Note: the PDK is modified. The flow below ran on IHP SG13G2 with a modified .lib file, in which the cells' delays, pin capacitances and power were randomly rescaled. The results are therefore not those of the original IHP SG13G2. The other PDK files (.lef, .gds, wire RC) are unchanged.

[src/rtl/prefsize_pkg.sv]
// Shared types and default sizing for the prefetch transfer-size counter.
// Saturating underflow is selected at build time with PREFSIZE_SAT_EN.
package prefsize_pkg;

   localparam int PS_WIDTH  = 23;
   localparam int PS_STEP_W = 3;
   localparam int PS_GROUP  = 7;

   typedef enum logic [0:0] {
      PS_IDLE = 1'b0,
      PS_RUN  = 1'b1
   } ps_state_e;

endpackage

[src/rtl/prefsize_dec.sv]
// Combinational WIDTH-bit minus zero-extended STEP_W-bit decrementer built from
// GROUP-bit ripple groups joined by a carry-skip borrow chain.
module prefsize_dec
   import prefsize_pkg::*;
#(
   parameter int WIDTH  = PS_WIDTH,
   parameter int STEP_W = PS_STEP_W,
   parameter int GROUP  = PS_GROUP
) (
   input  logic [WIDTH-1:0]  a,
   input  logic [STEP_W-1:0] b,
   output logic [WIDTH-1:0]  diff,
   output logic              borrow
);

   localparam int NG = (WIDTH + GROUP - 1) / GROUP;

   logic [WIDTH-1:0] b_ext_s;

   assign b_ext_s = {{(WIDTH - STEP_W){1'b0}}, b};

   for (genvar g = 0; g < NG; g++) begin : g_grp
      localparam int LO = g * GROUP;
      localparam int HI = ((LO + GROUP) > WIDTH) ? WIDTH : (LO + GROUP);
      localparam int N  = HI - LO;

      logic [N-1:0] a_grp_s;
      logic [N-1:0] b_grp_s;
      logic [N-1:0] x_grp_s;
      logic [N-1:0] d_grp_s;
      logic         bin_s;
      logic         bout_s;
      logic         gen_s;
      logic         skip_s;

      if (g == 0) begin : g_first
         assign bin_s = 1'b0;
      end else begin : g_next
         assign bin_s = g_grp[g-1].bout_s;
      end

      assign a_grp_s = a[HI-1:LO];
      assign b_grp_s = b_ext_s[HI-1:LO];
      assign x_grp_s = a_grp_s ^ b_grp_s;

      // Ripple the real borrow for the difference bits, and in parallel the
      // borrow this group generates on its own (borrow-in forced to zero).
      always_comb begin : ripple
         logic rip_s;
         logic gacc_s;
         d_grp_s = {N{1'b0}};
         rip_s   = bin_s;
         gacc_s  = 1'b0;
         for (int i = 0; i < N; i++) begin
            d_grp_s[i] = x_grp_s[i] ^ rip_s;
            rip_s      = (~a_grp_s[i] & b_grp_s[i]) | (~x_grp_s[i] & rip_s);
            gacc_s     = (~a_grp_s[i] & b_grp_s[i]) | (~x_grp_s[i] & gacc_s);
         end
         gen_s = gacc_s;
      end

      // When every bit pair matches, the incoming borrow passes straight through.
      assign skip_s = ~|x_grp_s;
      assign bout_s = skip_s ? bin_s : gen_s;

      assign diff[HI-1:LO] = d_grp_s;
   end

   assign borrow = g_grp[NG-1].bout_s;

endmodule

[src/rtl/prefsize_ctr.sv]
// Registered prefetch transfer-size counter with load, abort, done and underflow.
// Build option PREFSIZE_SAT_EN: oversize decrements saturate to zero instead of wrapping.
module prefsize_ctr
   import prefsize_pkg::*;
#(
   parameter int WIDTH  = PS_WIDTH,
   parameter int STEP_W = PS_STEP_W,
   parameter int GROUP  = PS_GROUP
) (
   input  logic              sys_clk,
   input  logic              reset,
   input  logic              ld,
   input  logic [WIDTH-1:0]  ld_val,
   input  logic              dec,
   input  logic [STEP_W-1:0] dec_amt,
   input  logic              abort,
   output logic [WIDTH-1:0]  count,
   output logic              busy,
   output logic              done,
   output logic              under,
   output logic [STEP_W-1:0] taken
);

   ps_state_e        state_r;
   logic [WIDTH-1:0] diff_s;
   logic             borrow_s;
   logic             zero_s;

   prefsize_dec #(
      .WIDTH  (WIDTH),
      .STEP_W (STEP_W),
      .GROUP  (GROUP)
   ) u_dec (
      .a      (count),
      .b      (dec_amt),
      .diff   (diff_s),
      .borrow (borrow_s)
   );

   assign zero_s = (diff_s == {WIDTH{1'b0}});

   // Control FSM and all output registers; ld outranks abort, abort outranks dec.
   always_ff @(posedge sys_clk) begin
      if (reset) begin
         state_r <= PS_IDLE;
         count   <= {WIDTH{1'b0}};
         busy    <= 1'b0;
         done    <= 1'b0;
         under   <= 1'b0;
         taken   <= {STEP_W{1'b0}};
      end else begin
         done <= 1'b0;
         if (ld) begin
            count <= ld_val;
            under <= 1'b0;
            if (ld_val != {WIDTH{1'b0}}) begin
               state_r <= PS_RUN;
               busy    <= 1'b1;
            end else begin
               state_r <= PS_IDLE;
               busy    <= 1'b0;
               done    <= 1'b1;
            end
         end else if (abort) begin
            state_r <= PS_IDLE;
            busy    <= 1'b0;
         end else begin
            case (state_r)
               PS_IDLE: begin
                  state_r <= PS_IDLE;
               end
               PS_RUN: begin
                  if (dec) begin
                     if (!borrow_s) begin
                        count <= diff_s;
                        taken <= dec_amt;
                        if (zero_s) begin
                           done    <= 1'b1;
                           state_r <= PS_IDLE;
                           busy    <= 1'b0;
                        end else begin
                           state_r <= PS_RUN;
                        end
                     end else begin
`ifdef PREFSIZE_SAT_EN
                        // Only what was left can be removed; the remainder is lost.
                        count   <= {WIDTH{1'b0}};
                        taken   <= count[STEP_W-1:0];
                        under   <= 1'b1;
                        done    <= 1'b1;
                        state_r <= PS_IDLE;
                        busy    <= 1'b0;
`else
                        // Wrapped value stays in RUN; the owner is expected to abort.
                        count   <= diff_s;
                        taken   <= dec_amt;
                        under   <= 1'b1;
                        state_r <= PS_RUN;
`endif
                     end
                  end else begin
                     state_r <= PS_RUN;
                  end
               end
               default: begin
                  state_r <= PS_IDLE;
                  busy    <= 1'b0;
               end
            endcase
         end
      end
   end

endmodule

[config.mk]
export PLATFORM = ihp-sg13g2
export DESIGN_NAME = prefsize_ctr
export DESIGN_NICKNAME = d
export VERILOG_FILES = /design/src/rtl/prefsize_pkg.sv /design/src/rtl/prefsize_dec.sv /design/src/rtl/prefsize_ctr.sv
export SDC_FILE = /design/constraint.sdc
export NUM_CORES = 1
export LEC_CHECK = 0
export ABC_AREA = 1
export BUFFER_PORTS_ARGS = -buffer_cell sg13g2_buf_4
export CAP_MARGIN = 20
export CORE_MARGIN = 20
export CORE_UTILIZATION = 54
export CTS_CLUSTER_DIAMETER = 100
export DETAILED_ROUTE_END_ITERATION = 6
export LIB_FILES = /design/modified/sg13g2_stdcell_typ_1p20V_25C.lib
export PLACE_DENSITY = 0.82
export RECOVER_POWER = 100
export SYNTH_ARGS = -nofsm -noshare
export SYNTH_HDL_FRONTEND = slang
export SYNTH_SLANG_ARGS = --single-unit
[constraint.sdc]
create_clock -name sys_clk -period 3.91 [get_ports sys_clk]
set_clock_uncertainty 0.2 [all_clocks]
set_input_delay 0.391 -clock sys_clk [delete_from_list [all_inputs] [get_ports sys_clk]]
set_output_delay 0.391 -clock sys_clk [all_outputs]
set_load 0.02 [all_outputs]
[ihp-sg13g2_excerpts/config.mk]
# From ihp-sg13g2/config.mk (excerpt)
# The design's config.mk overrides what is set with ?=.
export DONT_USE_CELLS += \
sg13g2_lgcp_1 \
sg13g2_sighold \
sg13g2_slgcp_1 \
sg13g2_dfrbp_2
export IO_PLACER_V ?= Metal2
export IO_PLACER_H ?= Metal3
export CORE_MARGIN ?= 17.5
export PLACE_DENSITY ?= 0.65
export MIN_ROUTING_LAYER    ?= Metal2
export MAX_ROUTING_LAYER    ?= Metal5
[ihp-sg13g2_excerpts/tech.lef]
# From ihp-sg13g2/lef/sg13g2_tech.lef (excerpt)
LAYER Metal1
  TYPE ROUTING ;
  DIRECTION HORIZONTAL ;
  PITCH 0.42 ;
  WIDTH 0.16 ;
END Metal1
LAYER Metal2
  TYPE ROUTING ;
  DIRECTION VERTICAL ;
  PITCH 0.48 ;
  WIDTH 0.20 ;
END Metal2
LAYER Metal3
  TYPE ROUTING ;
  DIRECTION HORIZONTAL ;
  PITCH 0.42 ;
  WIDTH 0.20 ;
END Metal3
LAYER Metal4
  TYPE ROUTING ;
  DIRECTION VERTICAL ;
  PITCH 0.48 ;
  WIDTH 0.20 ;
END Metal4
LAYER Metal5
  TYPE ROUTING ;
  DIRECTION HORIZONTAL ;
  PITCH 0.42 ;
  WIDTH 0.20 ;
END Metal5
# From ihp-sg13g2/lef/sg13g2_stdcell.lef (excerpt)
SITE CoreSite
  CLASS CORE ;
  SIZE 0.48 BY 3.78 ;
END CoreSite
[ihp-sg13g2_excerpts/setRC.tcl]
# From ihp-sg13g2/setRC.tcl (excerpt)
# kohm/um and pF/um, for estimates until the routed wires are extracted.
set_layer_rc -layer Metal2 -resistance 2.53519E-03 -capacitance 1.69121E-04
set_layer_rc -layer Metal3 -resistance 1.54329E-03 -capacitance 1.82832E-04
set_layer_rc -layer Metal4 -resistance 6.31424E-04 -capacitance 1.66454E-04
set_layer_rc -layer Metal5 -resistance 6.84051E-04 -capacitance 8.57431E-05
set_wire_rc -signal -resistance 2.07259E-03 -capacitance 1.73072E-04
set_wire_rc -clock -resistance 2.48603E-03 -capacitance 1.44812E-04
[ihp-sg13g2_excerpts/modified/cells.lib]
/* modified .lib: these are not the original PDK's values */
/* Excerpt of the modified library that the flow read. It holds, for a selection of cell families,
   the type with the most instances after synthesis (run 1). Some cells of the worst setup path
   after synthesis (run 1) are included. Some of that path's arcs have their delay table, with only
   the index points near the path's slews and loads. The other tables are samples, cut to their
   first index points. Everything else is left out. */
/* /design/modified/sg13g2_stdcell_typ_1p20V_25C.lib (modified) */
library (sg13g2_stdcell_typ_1p20V_25C) {
  delay_model : table_lookup;
  capacitive_load_unit (1,pf);
  leakage_power_unit : "1pW";
  time_unit : "1ns";
  voltage_unit : "1V";
  nom_voltage : 1.2;
  power_lut_template (POWER_7x7ds1) {
    variable_1 : input_transition_time;
    variable_2 : total_output_net_capacitance;
  }
  lu_table_template (TIMING_DELAY_7x7ds1) {
    variable_1 : input_net_transition;
    variable_2 : total_output_net_capacitance;
  }
  power_lut_template (passive_POWER_7x1ds1) {
    variable_1 : input_transition_time;
  }
  cell (sg13g2_a21oi_1) {
    area : 9.072;
    cell_leakage_power : 179.729;
    pin (Y) {
      direction : "output";
      function : "!((A1*A2)+B1)";
    }
    pin (A1) {
      direction : "input";
      capacitance : 0.00301392;
      rise_capacitance : 0.00298592;
      fall_capacitance : 0.00304192;
    }
    pin (A2) {
      direction : "input";
      capacitance : 0.00304949;
      rise_capacitance : 0.00309582;
      fall_capacitance : 0.00300316;
    }
    pin (B1) {
      direction : "input";
      capacitance : 0.00287829;
      rise_capacitance : 0.0029488;
      fall_capacitance : 0.00280779;
    }
  }
  cell (sg13g2_a21oi_2) {
    area : 14.5152;
    pin (Y) {
      direction : "output";
      function : "!((A1*A2)+B1)";
      timing () {
        related_pin : "A1";
        timing_sense : negative_unate;
        timing_type : combinational;
        cell_fall (TIMING_DELAY_7x7ds1) {
          index_1 ("0.0966, 0.174, 0.3294");
          index_2 ("0.001, 0.0468, 0.078");
          values ( \
            "0.0777432, 0.214305, 0.293187", \
            "0.0984117, 0.259237, 0.34266", \
            "0.126817, 0.330458, 0.427667" \
          );
        }
      }
    }
    pin (A1) {
      direction : "input";
      capacitance : 0.00581304;
      rise_capacitance : 0.00575811;
      fall_capacitance : 0.00586796;
    }
    pin (A2) {
      direction : "input";
      capacitance : 0.00608028;
      rise_capacitance : 0.00617136;
      fall_capacitance : 0.0059892;
    }
    pin (B1) {
      direction : "input";
      capacitance : 0.00564011;
      rise_capacitance : 0.00578165;
      fall_capacitance : 0.00549856;
    }
  }
  cell (sg13g2_and2_1) {
    area : 9.072;
    cell_leakage_power : 247.698;
    pin (X) {
      direction : "output";
      function : "(A*B)";
      timing () {
        related_pin : "A";
        timing_sense : positive_unate;
        timing_type : combinational;
        cell_rise (TIMING_DELAY_7x7ds1) {
          index_1 ("0.0186, 0.0966");
          index_2 ("0.001, 0.0234");
          values ( \
            "0.0735902, 0.149941", \
            "0.109321, 0.186752" \
          );
        }
      }
    }
    pin (A) {
      direction : "input";
      capacitance : 0.00302565;
      rise_capacitance : 0.0030278;
      fall_capacitance : 0.00302348;
    }
    pin (B) {
      direction : "input";
      capacitance : 0.00301798;
      rise_capacitance : 0.0030815;
      fall_capacitance : 0.00295446;
    }
  }
  cell (sg13g2_buf_1) {
    area : 7.2576;
    cell_leakage_power : 243.801;
    pin (X) {
      direction : "output";
      function : "A";
      timing () {
        related_pin : "A";
        timing_sense : positive_unate;
        timing_type : combinational;
        cell_rise (TIMING_DELAY_7x7ds1) {
          index_1 ("0.0186, 0.0966, 0.174");
          index_2 ("0.001, 0.0234, 0.039");
          values ( \
            "0.0705753, 0.163747, 0.225625", \
            "0.117824, 0.211904, 0.273882", \
            "0.147379, 0.242506, 0.304367" \
          );
        }
      }
    }
    pin (A) {
      direction : "input";
      capacitance : 0.0028066;
      rise_capacitance : 0.00284299;
      fall_capacitance : 0.00277022;
    }
  }
  cell (sg13g2_dfrbpq_1) {
    area : 48.9888;
    cell_leakage_power : 541.147;
    pin (Q) {
      direction : "output";
      function : "IQ";
      timing () {
        related_pin : "CLK";
        timing_sense : non_unate;
        timing_type : rising_edge;
        cell_fall (TIMING_DELAY_7x7ds1) {
          index_1 ("0.0186, 0.0966");
          index_2 ("0.0234, 0.039, 0.0648");
          values ( \
            "0.313677, 0.365596, 0.451288", \
            "0.370279, 0.422404, 0.508051" \
          );
        }
      }
    }
    pin (CLK) {
      direction : "input";
      capacitance : 0.00360058;
      rise_capacitance : 0.00386016;
      fall_capacitance : 0.00329775;
      internal_power () {
        rise_power (passive_POWER_7x1ds1) {
          index_1 ("0.0186, 0.0966");
          values ( \
            "0.00894791, 0.00863501" \
          );
        }
      }
    }
    pin (D) {
      direction : "input";
      capacitance : 0.00184551;
      rise_capacitance : 0.00183239;
      fall_capacitance : 0.00185864;
    }
    pin (RESET_B) {
      direction : "input";
      capacitance : 0.00661266;
      rise_capacitance : 0.00662557;
      fall_capacitance : 0.00660189;
    }
    ff (IQ,IQN) {
      clear : "RESET_B'";
      clocked_on : "CLK";
      next_state : "D";
    }
  }
  cell (sg13g2_inv_1) {
    area : 5.4432;
    cell_leakage_power : 76.2339;
    pin (Y) {
      direction : "output";
      function : "!(A)";
      timing () {
        related_pin : "A";
        timing_sense : negative_unate;
        timing_type : combinational;
        cell_rise (TIMING_DELAY_7x7ds1) {
          index_1 ("0.0186, 0.0966");
          index_2 ("0.001, 0.0234, 0.039");
          values ( \
            "0.0234438, 0.0967825, 0.146076", \
            "0.0454101, 0.145212, 0.19647" \
          );
        }
      }
    }
    pin (A) {
      direction : "input";
      capacitance : 0.00375636;
      rise_capacitance : 0.00382415;
      fall_capacitance : 0.00368858;
    }
  }
  cell (sg13g2_nand2_1) {
    area : 7.2576;
    cell_leakage_power : 160.866;
    pin (Y) {
      direction : "output";
      function : "!(A*B)";
      timing () {
        related_pin : "B";
        timing_sense : negative_unate;
        timing_type : combinational;
        cell_fall (TIMING_DELAY_7x7ds1) {
          index_1 ("0.0186, 0.0966, 0.174");
          index_2 ("0.001, 0.0234");
          values ( \
            "0.0455792, 0.166628", \
            "0.0776027, 0.214578", \
            "0.0961626, 0.255267" \
          );
        }
      }
      internal_power () {
        related_pin : "B";
        rise_power (POWER_7x7ds1) {
          index_1 ("0.0186, 0.0966, 0.174");
          index_2 ("0.001, 0.0234, 0.039");
          values ( \
            "0.00174552, 0.00187754, 0.00185545", \
            "0.00160901, 0.00175573, 0.00176038", \
            "0.00171311, 0.00170054, 0.00173375" \
          );
        }
      }
    }
    pin (A) {
      direction : "input";
      capacitance : 0.00395372;
      rise_capacitance : 0.00401087;
      fall_capacitance : 0.00389658;
    }
    pin (B) {
      direction : "input";
      capacitance : 0.00408002;
      rise_capacitance : 0.00424156;
      fall_capacitance : 0.00391847;
    }
  }
  cell (sg13g2_nor2_1) {
    area : 7.2576;
    cell_leakage_power : 173.31;
    pin (Y) {
      direction : "output";
      function : "!(A+B)";
      internal_power () {
        related_pin : "B";
        rise_power (POWER_7x7ds1) {
          index_1 ("0.0186, 0.0966");
          index_2 ("0.001, 0.0234, 0.039");
          values ( \
            "0.00182498, 0.00216632, 0.00216837", \
            "0.00175682, 0.00195938, 0.0019884" \
          );
        }
      }
    }
    pin (A) {
      direction : "input";
      capacitance : 0.00398329;
      rise_capacitance : 0.00394596;
      fall_capacitance : 0.00402063;
    }
    pin (B) {
      direction : "input";
      capacitance : 0.00382397;
      rise_capacitance : 0.00392053;
      fall_capacitance : 0.0037274;
    }
  }
  cell (sg13g2_nor2b_1) {
    area : 9.072;
    pin (Y) {
      direction : "output";
      function : "!(A+!B_N)";
      timing () {
        related_pin : "A";
        timing_sense : negative_unate;
        timing_type : combinational;
        cell_rise (TIMING_DELAY_7x7ds1) {
          index_1 ("0.174, 0.3294");
          index_2 ("0.001, 0.0234, 0.039");
          values ( \
            "0.0967443, 0.324419, 0.450057", \
            "0.119844, 0.404136, 0.542567" \
          );
        }
      }
    }
    pin (A) {
      direction : "input";
      capacitance : 0.00382976;
      rise_capacitance : 0.00392657;
      fall_capacitance : 0.00373295;
    }
    pin (B_N) {
      direction : "input";
      capacitance : 0.00296837;
      rise_capacitance : 0.00300793;
      fall_capacitance : 0.00292882;
    }
  }
  cell (sg13g2_o21ai_1) {
    area : 9.072;
    cell_leakage_power : 184.894;
    pin (Y) {
      direction : "output";
      function : "!((A1+A2)*B1)";
      timing () {
        related_pin : "A2";
        timing_sense : negative_unate;
        timing_type : combinational;
        cell_rise (TIMING_DELAY_7x7ds1) {
          index_1 ("0.0186, 0.0966");
          index_2 ("0.001, 0.0234, 0.039");
          values ( \
            "0.0590686, 0.218528, 0.326973", \
            "0.0887764, 0.254512, 0.363313" \
          );
        }
      }
    }
    pin (A1) {
      direction : "input";
      capacitance : 0.00306811;
      rise_capacitance : 0.0031524;
      fall_capacitance : 0.00298382;
    }
    pin (A2) {
      direction : "input";
      capacitance : 0.00303995;
      rise_capacitance : 0.00321006;
      fall_capacitance : 0.00286983;
    }
    pin (B1) {
      direction : "input";
      capacitance : 0.00292076;
      rise_capacitance : 0.00300265;
      fall_capacitance : 0.00283887;
    }
  }
  cell (sg13g2_or4_1) {
    area : 14.5152;
    cell_leakage_power : 170.029;
    pin (X) {
      direction : "output";
      function : "(A+B+C+D)";
      timing () {
        related_pin : "A";
        timing_sense : positive_unate;
        timing_type : combinational;
        cell_rise (TIMING_DELAY_7x7ds1) {
          index_1 ("0.0186, 0.0966");
          index_2 ("0.001, 0.0234, 0.039");
          values ( \
            "0.115511, 0.234597, 0.310153", \
            "0.189177, 0.308002, 0.383584" \
          );
        }
      }
    }
    pin (A) {
      direction : "input";
      capacitance : 0.00295015;
      rise_capacitance : 0.00296516;
      fall_capacitance : 0.00293514;
    }
    pin (B) {
      direction : "input";
      capacitance : 0.00284675;
      rise_capacitance : 0.00288676;
      fall_capacitance : 0.00280675;
    }
    pin (C) {
      direction : "input";
      capacitance : 0.0028094;
      rise_capacitance : 0.00286752;
      fall_capacitance : 0.0027513;
    }
    pin (D) {
      direction : "input";
      capacitance : 0.00271581;
      rise_capacitance : 0.00283469;
      fall_capacitance : 0.00259693;
    }
  }
  cell (sg13g2_tiehi) {
    area : 7.2576;
    cell_leakage_power : 104.519;
    pin (L_HI) {
      direction : "output";
      function : "1";
    }
  }
  cell (sg13g2_xnor2_1) {
    area : 14.5152;
    cell_leakage_power : 282.412;
    pin (Y) {
      direction : "output";
      function : "!(A^B)";
      timing () {
        related_pin : "B";
        timing_sense : non_unate;
        timing_type : combinational;
        cell_rise (TIMING_DELAY_7x7ds1) {
          index_1 ("0.0966, 0.174, 0.3294");
          index_2 ("0.001, 0.0234");
          values ( \
            "0.0761935, 0.218385", \
            "0.094119, 0.253002", \
            "0.11838, 0.313603" \
          );
        }
      }
    }
    pin (A) {
      direction : "input";
      capacitance : 0.00607153;
      rise_capacitance : 0.00610738;
      fall_capacitance : 0.00603569;
    }
    pin (B) {
      direction : "input";
      capacitance : 0.00549537;
      rise_capacitance : 0.00551838;
      fall_capacitance : 0.00547237;
    }
  }
}
The following results are with the modified .lib, not the original.
### Use of the excerpt's cells after synthesis (run 1)

Instances and area:

| cell type | count | area of all instances (um2) |
|---|---|---|
| inv_1 | 39 | 212.3 |
| nand2_1 | 34 | 246.8 |
| nor2_1 | 32 | 232.2 |
| dfrbpq_1 | 30 | 1469.7 |
| o21ai_1 | 25 | 226.8 |
| a21oi_1 | 21 | 190.5 |
| xnor2_1 | 15 | 217.7 |
| buf_1 | 10 | 72.6 |
| nor2b_1 | 3 | 27.2 |
| and2_1 | 2 | 18.1 |
| a21oi_2 | 1 | 14.5 |
| or4_1 | 1 | 14.5 |
| tiehi | 1 | 7.3 |
| other types (16) | 65 | 698.5 |
| all cells | 279 | 3648.8 |

### Slew, load and delay along the worst setup path after synthesis (run 1)

No wires, ideal clock.

| launch | value |
|---|---|
| kind | reg2reg |
| clock arrival at the launching flip-flop | 0.0000 ns |

Arc by arc:

| cell type | pins | transitions | input slew (ns) | fanout | output load (pF) | arc delay (ns) |
|---|---|---|---|---|---|---|
| dfrbpq_1 | CLK -> Q | rise -> fall | 0.0000 | 4 | 0.0374 | 0.3467 |
| nor2_2 | A -> Y | fall -> rise | 0.1804 | 2 | 0.0120 | 0.1618 |
| a21oi_2 | A1 -> Y | rise -> fall | 0.1148 | 2 | 0.0083 | 0.1054 |
| o21ai_1 | A2 -> Y | fall -> rise | 0.0726 | 4 | 0.0165 | 0.1928 |
| nand4_1 | A -> Y | rise -> fall | 0.2003 | 2 | 0.0127 | 0.2784 |
| nor2b_2 | A -> Y | fall -> rise | 0.2518 | 6 | 0.0255 | 0.2379 |
| nand3_1 | A -> Y | rise -> fall | 0.2112 | 3 | 0.0164 | 0.2746 |
| nor2b_1 | A -> Y | fall -> rise | 0.2460 | 2 | 0.0070 | 0.1750 |
| nand2_1 | A -> Y | rise -> fall | 0.1526 | 2 | 0.0092 | 0.1421 |
| xnor2_1 | B -> Y | fall -> rise | 0.1109 | 2 | 0.0074 | 0.1207 |
| nand2_1 | B -> Y | rise -> fall | 0.1039 | 1 | 0.0071 | 0.1171 |
| nor3_2 | C -> Y | fall -> rise | 0.0809 | 2 | 0.0118 | 0.1571 |
| nand2_2 | A -> Y | rise -> fall | 0.1619 | 2 | 0.0068 | 0.0994 |
| o21ai_1 | A2 -> Y | fall -> rise | 0.0734 | 1 | 0.0030 | 0.0945 |
| a21oi_1 | A1 -> Y | rise -> fall | 0.0748 | 1 | 0.0019 | 0.0786 |

| end of the path | value |
|---|---|
| arrival time | 2.5821 ns |
| required time | 3.5079 ns |
| path slack | 0.9258 ns |

The following results are with the modified .lib, not the original.
==> impl_metrics.tcl, run 1 <==
set metrics [dict create \
    drt_iter0_markers 134 \
    leakage_nw 238 \
    critPathMaxFanout 6 \
    comb_power_share 0.207 \
    synth_cell_types 29 \
    drv_fanout 0 \
    finalCriticalPeriod_ns 3.52 \
    hold_depth 2 \
    placed_cell_area_um2 4740 \
    yosysSeqAreaShare 0.403 \
    cts_buffer_depth 2 \
    wl_metal2_mm 4.28 \
    max-cap-violations 0 \
    power.switching_w 0.000186 \
    setup_viol 0 \
    final_cell_mix "buf_1 (43), inv_1 (41), buf_4 (39)" \
    vias_per_cell 5.55 \
    antennaDiodeCount 0 \
    status "finished clean" \
    max_freq_ghz 0.284 \
    postCtsSetupBuffers 0 \
    cts.sinks 30 \
    grt_max_degree 9 \
    final_area_um2 4670 \
    holdWs_ns 0.0392 \
    hold_class "input pin to flop" \
    drv_slew 0 \
    synth_compound_area_frac 0.161 \
    ant_nets 0 \
    rsz0062_at_grt "false" \
    clkTransAtPathRegs_ns 0.07 \
    wl_mm 8.37 \
    post-dp-hpwl_mm 6.93 \
    grt_pass1_vias 2101 \
    fin_setup_tns_ns 0 \
    numCtsBuffers 9 \
    htree_levels 3 \
    yosysWarningCount 1 \
    ctsResizeCount 0 \
    wl_metal3_mm 3.81 \
    drt-pass1-iter-count 4 \
    fin_crit_sh 0.900 \
    vias 2121 \
    r2r_cells 13 \
    gp_congestion 0.526 \
    synth_top_area_share 0.403 \
    wl_metal4_um 276 \
    muxShareOfSynthArea 0 \
    cts_tree "done" \
    critical_path_arrival_ns 3.48 \
    die_x_um 122 \
    synthSimpleGateAreaFrac 0.287 \
    worst-slew-pin-transition_ns 0.509 \
    nWellTaps 0 \
    critPathCaptureType "flop" \
    ys.flop_type "dfrbpq_1" \
    core_area_um2 6480 \
    fill_cells 331 \
    post_drt_wl_per_cell_um 21.9 \
    nNetsFinal 413 \
    synth.area.top_cells "dfrbpq_1 (40%), nand2_1 (6.8%), nor2_1 (6.4%)" \
    r2r-end "busy$_SDFFE_PP0P_" \
    power.internal_w 0.000478 \
    yosysTopAreaCell "dfrbpq_1" \
    grtUsageTotal 0.0820 \
    worstSkewPairLatency_ns 0.35 \
    grt_remaining_overflow 0 \
    seqPwrFrac 0.538 \
    antenna_found_initial 0 \
    power_density_nw_per_um2 142 \
    irDropWorstVdd_v 0.00119 \
    r2r_slack_ns 0.39 \
    final_hold_viol_count 0 \
    std_cell_rows 21 \
    r2r_start "count[0]$_SDFFE_PP0P_" \
    cts_root_buffer "buf_4" \
    cp.required_ns 3.87 \
    die_h_um 122 \
    ios 60 \
    power_frac_clock 0.255 \
    final_common_cell "buf_1" \
    sw_frac_of_total 0.280 \
    holdPathEnd "count[5]$_SDFFE_PP0P_" \
    synthCells 279 \
    setup.worst_path.start_class "flop" \
    cts_hold_buf 0 \
    design.die.area_um2 14900 \
    syn_to_final_growth_pct 27.9 \
    initial_core_util 0.563 \
    regArea_um2 1470 \
    drive_above_1_share 0.120 \
    synthXorXnorAreaFrac 0.0636 \
    criticalPathCategory "flop to flop" \
    io_buffer_count 59 \
    syn-cell-area_um2 3650 \
    slew-limit-headroom 0.797 \
    synth-seq-cells 30 \
    multi_input_area_um2 1860 \
    synth_comb_area_leader "simple AND/OR/NAND/NOR gates" \
    hp-start "reset" \
    grt_first_pass_wirelength_mm 13.3 \
    avgSynthCellArea_um2 13.1 \
    drc 0 \
]
[flip-flops by register name, indices dropped and copies added (netlist names)]
| name | count |
|---|---|
| busy | 1 |
| count | 23 |
| done | 1 |
| state_r | 1 |
| taken | 3 |
| under | 1 |
[worst max path at each step]
stage | start | to | slack, ns | depth (start not counted)
after global placement | dec_amt[0] | busy$_SDFFE_PP0P_ | 0.56 | 16
final | count[0]$_SDFFE_PP0P_ | busy$_SDFFE_PP0P_ | 0.39 | 13
after global routing | count[0]$_SDFFE_PP0P_ | done$_SDFF_PP0_ | 0.08 | 12
after CTS | count[0]$_SDFFE_PP0P_ | busy$_SDFFE_PP0P_ | 0.54 | 14
after floorplan | count[0]$_SDFFE_PP0P_ | busy$_SDFFE_PP0P_ | 0.93 | 14
after detailed placement | dec_amt[0] | busy$_SDFFE_PP0P_ | 0.42 | 16
[critical path, cell delays in order (launching register included)]
cell and delay, ns:
dfrbpq_1 0.34, nor2_1 0.20, a21oi_2 0.15, o21ai_1 0.24
nand4_1 0.35, nor2b_2 0.30, nand3_1 0.30, nor2_1 0.36
nand3_1 0.21, xnor2_1 0.17, nor3_2 0.21, nand2_2 0.11
o21ai_1 0.10, a21oi_1 0.08
[area by class of cell]
class / instances / area share
inverter: 41 / 0.0494
multi-input combinational: 197 / 0.399
clock buffer: 9 / 0.0280
clock inverter: 2 / 0.00233
sequential: 30 / 0.315
tie: 30 / 0.0466
timing repair buffer: 73 / 0.160
[synthesized netlist by cell type (2+ instances only)]
library cell / n
nor2_2: 3
a221oi_1: 9
dfrbpq_1: 30
a21oi_1: 21
nand4_1: 5
o21ai_1: 25
nand3_1: 11
and2_1: 2
nor4_1: 7
nor2_1: 32
nand2b_1: 15
xnor2_1: 15
inv_1: 39
nand2_1: 34
nor3_1: 5
buf_1: 10
a21o_1: 2
nor2b_1: 3
[layer usage]
layer,vias to the layer above,part of all wire,GRT usage
Metal1,1118,-,-
Metal2,951,0.51,0.207
Metal3,52,0.46,0.131
Metal4,0,0.033,0
Metal5,-,0,0
[cell families after synthesis]
kind of cell | Yosys count
flip-flops | 30
XOR/XNOR | 16
AND/OR/NAND/NOR | 123
other | 1
AO/OA/AOI/OAI | 58
buffers and inverters | 51
[power groups by stage]
| stage | Combinational, W | Clock [W] | Sequential, W |
|---|---|---|---|
| 3_5_place_dp | 0.000144 | 0 | 0.000364 |
| 6_report | 0.000137 | 0.000170 | 0.000357 |
| 5_1_grt | 0.000151 | 0.000190 | 0.000358 |
| 3_3_place_gp | 0.000142 | 0 | 0.000364 |
| 4_1_cts | 0.000145 | 0.000174 | 0.000358 |
| 2_1_floorplan | 0.0000823 | 0 | 0.000369 |
[stage by stage]
| stage | util | setup WS, ns | cells | power (W) |
|---|---|---|---|---|
| 3_5_place_dp | 0.732 | 0.420 | 371 | 0.000508 |
| 5_1_grt | 0.721 | 0.0801 | 382 | 0.000699 |
| 4_1_cts | 0.754 | 0.537 | 382 | 0.000677 |
| 2_1_floorplan | - | 0.926 | 308 | 0.000452 |
| 6_report | 0.721 | 0.389 | 382 | 0.000664 |
| 3_3_place_gp | 0.732 | 0.557 | 371 | 0.000506 |
Power figures use the tool's default switching activity.
==> inputs of run 2 (changes only) <==
--- a/config.mk
+++ b/config.mk
@@ -5,15 +5,14 @@
 export SDC_FILE = /design/constraint.sdc
 export NUM_CORES = 1
 export LEC_CHECK = 0
-export ABC_AREA = 1
 export BUFFER_PORTS_ARGS = -buffer_cell sg13g2_buf_4
 export CAP_MARGIN = 20
 export CORE_MARGIN = 20
-export CORE_UTILIZATION = 54
+export CORE_UTILIZATION = 53
 export CTS_CLUSTER_DIAMETER = 100
 export DETAILED_ROUTE_END_ITERATION = 6
 export LIB_FILES = /design/modified/sg13g2_stdcell_typ_1p20V_25C.lib
-export PLACE_DENSITY = 0.82
+export PLACE_DENSITY = 0.81
 export RECOVER_POWER = 100
 export SYNTH_ARGS = -nofsm -noshare
 export SYNTH_HDL_FRONTEND = slang
The following results are with the modified .lib, not the original.
==> run 2 against run 1 <==
Effect of this change: wire length down 2.6%; fmax up 15%; area after synthesis is 4.8% lower; core utilization increased by 0.96 points; worst hold slack worse by 0.0099 ns; register-to-register slack improved by 0.46 ns; clock power fell by 2%; highest routed layer unchanged; clock-buffer cell count unchanged; sequential share of layout area is 1.5 points higher.
==> impl_metrics.tcl, run 2 <==
set metrics [dict create \
    status "finished clean" \
    yosysMostFrequentCell "dfrbpq_1" \
    vias_per_cell 5.81 \
    max_freq_ghz 0.326 \
    initial_core_util 0.570 \
    cpLargestDelayFamily "simple AND/OR/NAND/NOR gates" \
    post-dp-hpwl_mm 6.67 \
    largestRegisters "count: 23 flops, taken: 3 flops" \
    finalCriticalPeriod_ns 3.06 \
    cts_root_buffer "buf_4" \
    use_metal3 0.136 \
    antennaDiodeCount 0 \
    die_h_um 121 \
    std_cell_rows 20 \
    worstSkewPairLatency_ns 0.36 \
    synthCells 228 \
    busiest_layer "Metal2" \
    drive_above_1_share 0.121 \
    ant_nets 0 \
    drt_iter0_markers 65 \
    regMostFlops "count" \
    multi_input_area_um2 1840 \
    gp_congestion 0.530 \
    post_drt_wl_per_cell_um 24.6 \
    max-cap-violations 0 \
    critPathMaxFanout 8 \
    drv_fanout 0 \
    hold_class "input pin to flop" \
    synth-seq-cells 30 \
    post-place-ws_ns 1.24 \
    fin_setup_tns_ns 0 \
    syn_to_final_growth_pct 28.1 \
    worst-slew-pin-transition_ns 0.751 \
    io_buffer_count 59 \
    largest_reg_flops 23 \
    cts_hold_buf 0 \
    synth.area.top_cells "dfrbpq_1 (42%), a21oi_1 (6.5%), xnor2_1 (6.3%)" \
    muxShareOfSynthArea 0 \
    synth_common_cells "dfrbpq_1 (30), a21oi_1 (25), o21ai_1 (22)" \
    irDropWorstVdd_v 0.00179 \
    synth_top_area_share 0.423 \
    grt_remaining_overflow 0 \
    total_power_w 0.000631 \
    cp.required_ns 3.88 \
    design.die.area_um2 14600 \
    path_cells "nor4_1 -> nand3_1 -> or4_1 -> buf_1 -> nor4_1 -> xnor2_1 -> a21oi_1" \
    grt_max_degree 9 \
    leakage_nw 211 \
    vias 1923 \
    avgSynthCellArea_um2 15.2 \
    final_hold_viol_count 0 \
    fill_cells 328 \
    yosysWarningCount 1 \
    ios 60 \
    final_cell_mix "buf_1 (45), buf_4 (38), dfrbpq_1 (30), tiehi (30), a21oi_1 (25)" \
    rsz0062_at_grt "false" \
    die_x_um 121 \
    clkTransAtPathRegs_ns 0.06 \
    antenna_found_initial 0 \
    crit_buf_inv 1 \
    drt-pass1-iter-count 4 \
    fin_crit_sh 0.784 \
    setup.worst_path.start_class "flop" \
    core_area_um2 6100 \
    yosysTopAreaCell "dfrbpq_1" \
    grt_first_pass_wirelength_mm 12.9 \
    power_density_nw_per_um2 142 \
    final_common_cell "buf_1" \
    layout_setup_ws_ns 0.846 \
    metal4_usage 0 \
    postCtsSetupBuffers 0 \
    critical_path_arrival_ns 3.03 \
    critPathCaptureType "flop" \
    nNetsFinal 362 \
    cts_buffer_depth 2 \
    cp_slowest_cell "nor4_1" \
    drv_slew 0 \
    cts.sinks 30 \
    wl_mm 8.16 \
    yosysSeqAreaShare 0.423 \
    cts_tree "done" \
    syn-cell-area_um2 3470 \
    htree_levels 3 \
    grt_pass1_vias 2047 \
    grt_use_metal2 0.201 \
    regArea_um2 1470 \
    setup_viol 0 \
    synth_compound_area_frac 0.158 \
    synthSimpleGateAreaFrac 0.293 \
    synthXorXnorAreaFrac 0.0877 \
    ys.flop_type "dfrbpq_1" \
    ctsResizeCount 0 \
    criticalPathCategory "flop to flop" \
    synth_cell_types 28 \
    slew-limit-headroom 0.700 \
    synth_comb_area_leader "simple AND/OR/NAND/NOR gates" \
    cp_slowest_stage_delay_ns 0.69 \
    drc 0 \
    grtUsageTotal 0.0824 \
    cp_common_cell "nor4_1" \
    numCtsBuffers 9 \
    nWellTaps 0 \
]
[run 2: worst paths after layout]
check | start | to | slack [ns] | cells after the start
min | reset | taken[0]$_SDFFE_PP0P_ | 0.03 | 2
min reg2reg | taken[2]$_SDFFE_PP0P_ | taken[2]$_SDFFE_PP0P_ | 0.26 | 2
max | count[6]$_SDFFE_PP0P_ | count[17]$_SDFFE_PP0P_ | 0.85 | 7
max reg2reg | count[6]$_SDFFE_PP0P_ | count[17]$_SDFFE_PP0P_ | 0.85 | 7
[run 2: cells by family after synthesis]
kind of cell / count (synthesis)
other: 1
xor gates and xnor gates: 21
DFF: 30
AOI/OAI and AO/OA: 56
buffers and inverters: 16
and+or+nand+nor: 104
[run 2: metrics by stage]
step | util | std cells | hold WS, ns | instance area, µm²
after floorplan | - | 257 | 0.268 | 3690
after global placement | 0.747 | 320 | 0.235 | 4550
after detailed placement | 0.747 | 320 | 0.245 | 4550
after CTS | 0.770 | 331 | 0.0232 | 4700
after global routing | 0.730 | 331 | 0.00678 | 4450
final | 0.730 | 331 | 0.0294 | 4450
[run 2: final cells by class]
type / instances / area share
timing repair buffer: 75 / 0.171
clock inverter: 2 / 0.00244
sequential: 30 / 0.330
multi-input combinational: 181 / 0.413
clock buffer: 9 / 0.0293
inverter: 4 / 0.00489
tie: 30 / 0.0489
[run 2: worst register-to-register path, stage by stage, from the launching register on]
cell and delay [ns]:
dfrbpq_1 0.37, nor4_1 0.69, nand3_1 0.32, or4_1 0.41, buf_1 0.25, nor4_1 0.36, xnor2_1 0.16, a21oi_1 0.10
[run 2: per-layer routing]
metal,vias to the layer above,wire length [µm]
Metal1,1019,-
Metal3,36,3740
Metal5,-,0
Metal2,868,4180
Metal4,0,231
[run 2: power breakdown]
group	switching (W)	internal (W)
clock	0.0000880	0.0000782
combinational	0.0000617	0.0000402
sequential	0.0000146	0.000349
==> inputs of run 3 (changes only) <==
--- a/config.mk
+++ b/config.mk
@@ -8,11 +8,11 @@
 export BUFFER_PORTS_ARGS = -buffer_cell sg13g2_buf_4
 export CAP_MARGIN = 20
 export CORE_MARGIN = 20
-export CORE_UTILIZATION = 53
+export CORE_UTILIZATION = 48
 export CTS_CLUSTER_DIAMETER = 100
 export DETAILED_ROUTE_END_ITERATION = 6
 export LIB_FILES = /design/modified/sg13g2_stdcell_typ_1p20V_25C.lib
-export PLACE_DENSITY = 0.81
+export PLACE_DENSITY = 0.77
 export RECOVER_POWER = 100
 export SYNTH_ARGS = -nofsm -noshare
 export SYNTH_HDL_FRONTEND = slang
==> constraint.sdc (replaced) <==
create_clock -name sys_clk -period 2.72 [get_ports sys_clk]
set_clock_uncertainty 0.2 [all_clocks]
set_input_delay 0.272 -clock sys_clk [delete_from_list [all_inputs] [get_ports sys_clk]]
set_output_delay 0.272 -clock sys_clk [all_outputs]
set_load 0.02 [all_outputs]
The following results are with the modified .lib, not the original.
==> run 3 against run 2 <==
Effect of this change: global-route usage decreased by 0.39 points; sequential cell count did not move; highest routed layer unchanged; core utilization is 1.5 points higher; total power is 49% higher.
==> impl_metrics.tcl, run 3 (synthesized netlist as in run 2, its figures left out) <==
set metrics [dict create \
    largest_reg_flops 23 \
    cts.sinks 30 \
    criticalPathCategory "input pin to flop" \
    final_common_cell "buf_1" \
    antennaDiodeCount 0 \
    irDropWorstVdd_v 0.00165 \
    power_density_nw_per_um2 188 \
    placed_cells 327 \
    io_buffer_count 59 \
    clkTransAtPathRegs_ns 0.06 \
    antenna_found_initial 0 \
    ant_nets 0 \
    htree_levels 3 \
    vias 2067 \
    worst-slew-pin-transition_ns 0.381 \
    core_area_um2 6710 \
    syn_to_final_growth_pct 43.8 \
    cts_root_buffer "buf_4" \
    slew-limit-headroom 0.848 \
    setup_viol 0 \
    hold_class "input pin to flop" \
    largestRegisters "count: 23 flops, taken: 3 flops" \
    drv_fanout 0 \
    grt_remaining_overflow 0 \
    grt_first_pass_wirelength_mm 13.6 \
    worstSkewPairLatency_ns 0.35 \
    rsz0062_at_grt "true" \
    initial_core_util 0.518 \
    die_h_um 125 \
    max_freq_ghz 0.374 \
    final_area_um2 5000 \
    final_hold_viol_count 0 \
    post_drt_wl_per_cell_um 24.1 \
    placed_cell_area_um2 4600 \
    grtUsageTotal 0.0785 \
    vias_per_cell 5.69 \
    critPathCaptureType "flop" \
    max-cap-violations 0 \
    std_cell_rows 21 \
    cts_tree "done" \
    stdcell_count 363 \
    ios 60 \
    critical_path_arrival_ns 2.64 \
    leakage_nw 242 \
    fin_crit_sh 0.983 \
    drt_iter0_markers 146 \
    drv_slew 0 \
    cts_buffer_depth 2 \
    nNetsFinal 394 \
    design.die.area_um2 15600 \
    wl_mm 8.75 \
    drive_above_1_share 0.140 \
    drt-pass1-iter-count 4 \
    grt_pass1_vias 2097 \
    critPathMaxFanout 8 \
    drc 0 \
    final_cell_mix "buf_1 (51), buf_4 (40), dfrbpq_1 (30), tiehi (30)" \
    grt_max_degree 9 \
    final_util 0.745 \
    nWellTaps 0 \
    gp_congestion 0.526 \
    post-dp-hpwl_mm 6.76 \
    finalCriticalPeriod_ns 2.67 \
    numCtsBuffers 9 \
    setup.worst_path.start_class "input pin" \
    die_x_um 125 \
    cp.required_ns 2.69 \
    regMostFlops "count" \
    holdWs_ns 0.0225 \
    status "finished clean" \
]
==> run 3: cell types whose count changed in the layout (fill, tap and decap cells not counted), sizes merged <==
| cell | previous run | this run |
|---|---|---|
| dlygate4sd3 | 0 | 25 |
| dlygate4sd2 | 1 | 0 |
| buf | 83 | 91 |
==> run 3: critical path, stage by stage <==
cell	delay (ns)
dlygate4sd3_1	0.50
buf_4	0.16
nor2b_1	0.23
a221oi_1	0.19
buf_1	0.28
or3_2	0.47
nor4_1	0.27
xnor2_1	0.15
a21oi_1	0.11
==> run 3: where the power goes <==
group          internal [W]  switching [W]
clock network      0.000112       0.000126
registers          0.000501      0.0000208
logic             0.0000787      0.0000994
total              0.000692       0.000246
==> run 3: per-stage QoR <==
step           total power (W)  TNS (ns)  setup slack, ns
3_5_place_dp          0.000696         0            0.265
5_1_grt               0.000978   -0.0734          -0.0446
2_1_floorplan         0.000614         0            0.407
3_3_place_gp          0.000694         0            0.304
4_1_cts               0.000954         0           0.0976
6_report              0.000938         0           0.0460
==> run 3: final timing paths <==
check                            to  slack (ns)  cells after the start                   from
min reg2reg   taken[0]$_SDFFE_PP0P_        0.25                      2  taken[0]$_SDFFE_PP0P_
min          count[18]$_SDFFE_PP0P_        0.02                      3             ld_val[18]
max reg2reg  count[17]$_SDFFE_PP0P_        0.26                      6  count[3]$_SDFFE_PP0P_
max           count[9]$_SDFFE_PP0P_        0.05                      9             dec_amt[0]
==> run 3: per-layer routing <==
| metal | track usage | routed length [µm] | vias up |
|---|---|---|---|
| Metal3 | 0.120 | 3910 | 57 |
| Metal5 | 0 | 0 | - |
| Metal4 | 0.000900 | 325 | 0 |
| Metal2 | 0.203 | 4520 | 923 |
| Metal1 | - | - | 1087 |
==> run 3: area by class of cell <==
type / instances / area, µm²
clock buffers: 9 / 131
clock inverters: 2 / 10.9
fillers: 333 / 1710
inverters: 4 / 21.8
multi-input cells: 181 / 1920
flip-flops and latches: 30 / 1470
tie cells: 30 / 218
repair buffers: 107 / 1230
==> run 3: timing repair <==
action / 4_1_cts / 5_1_grt
endpoints found under the setup margin: 0 / 8
hold endpoints to repair: 26 / 0
hold buffers: 25 / 0
resized for setup: 0 / 6
setup buffers: 0 / 0
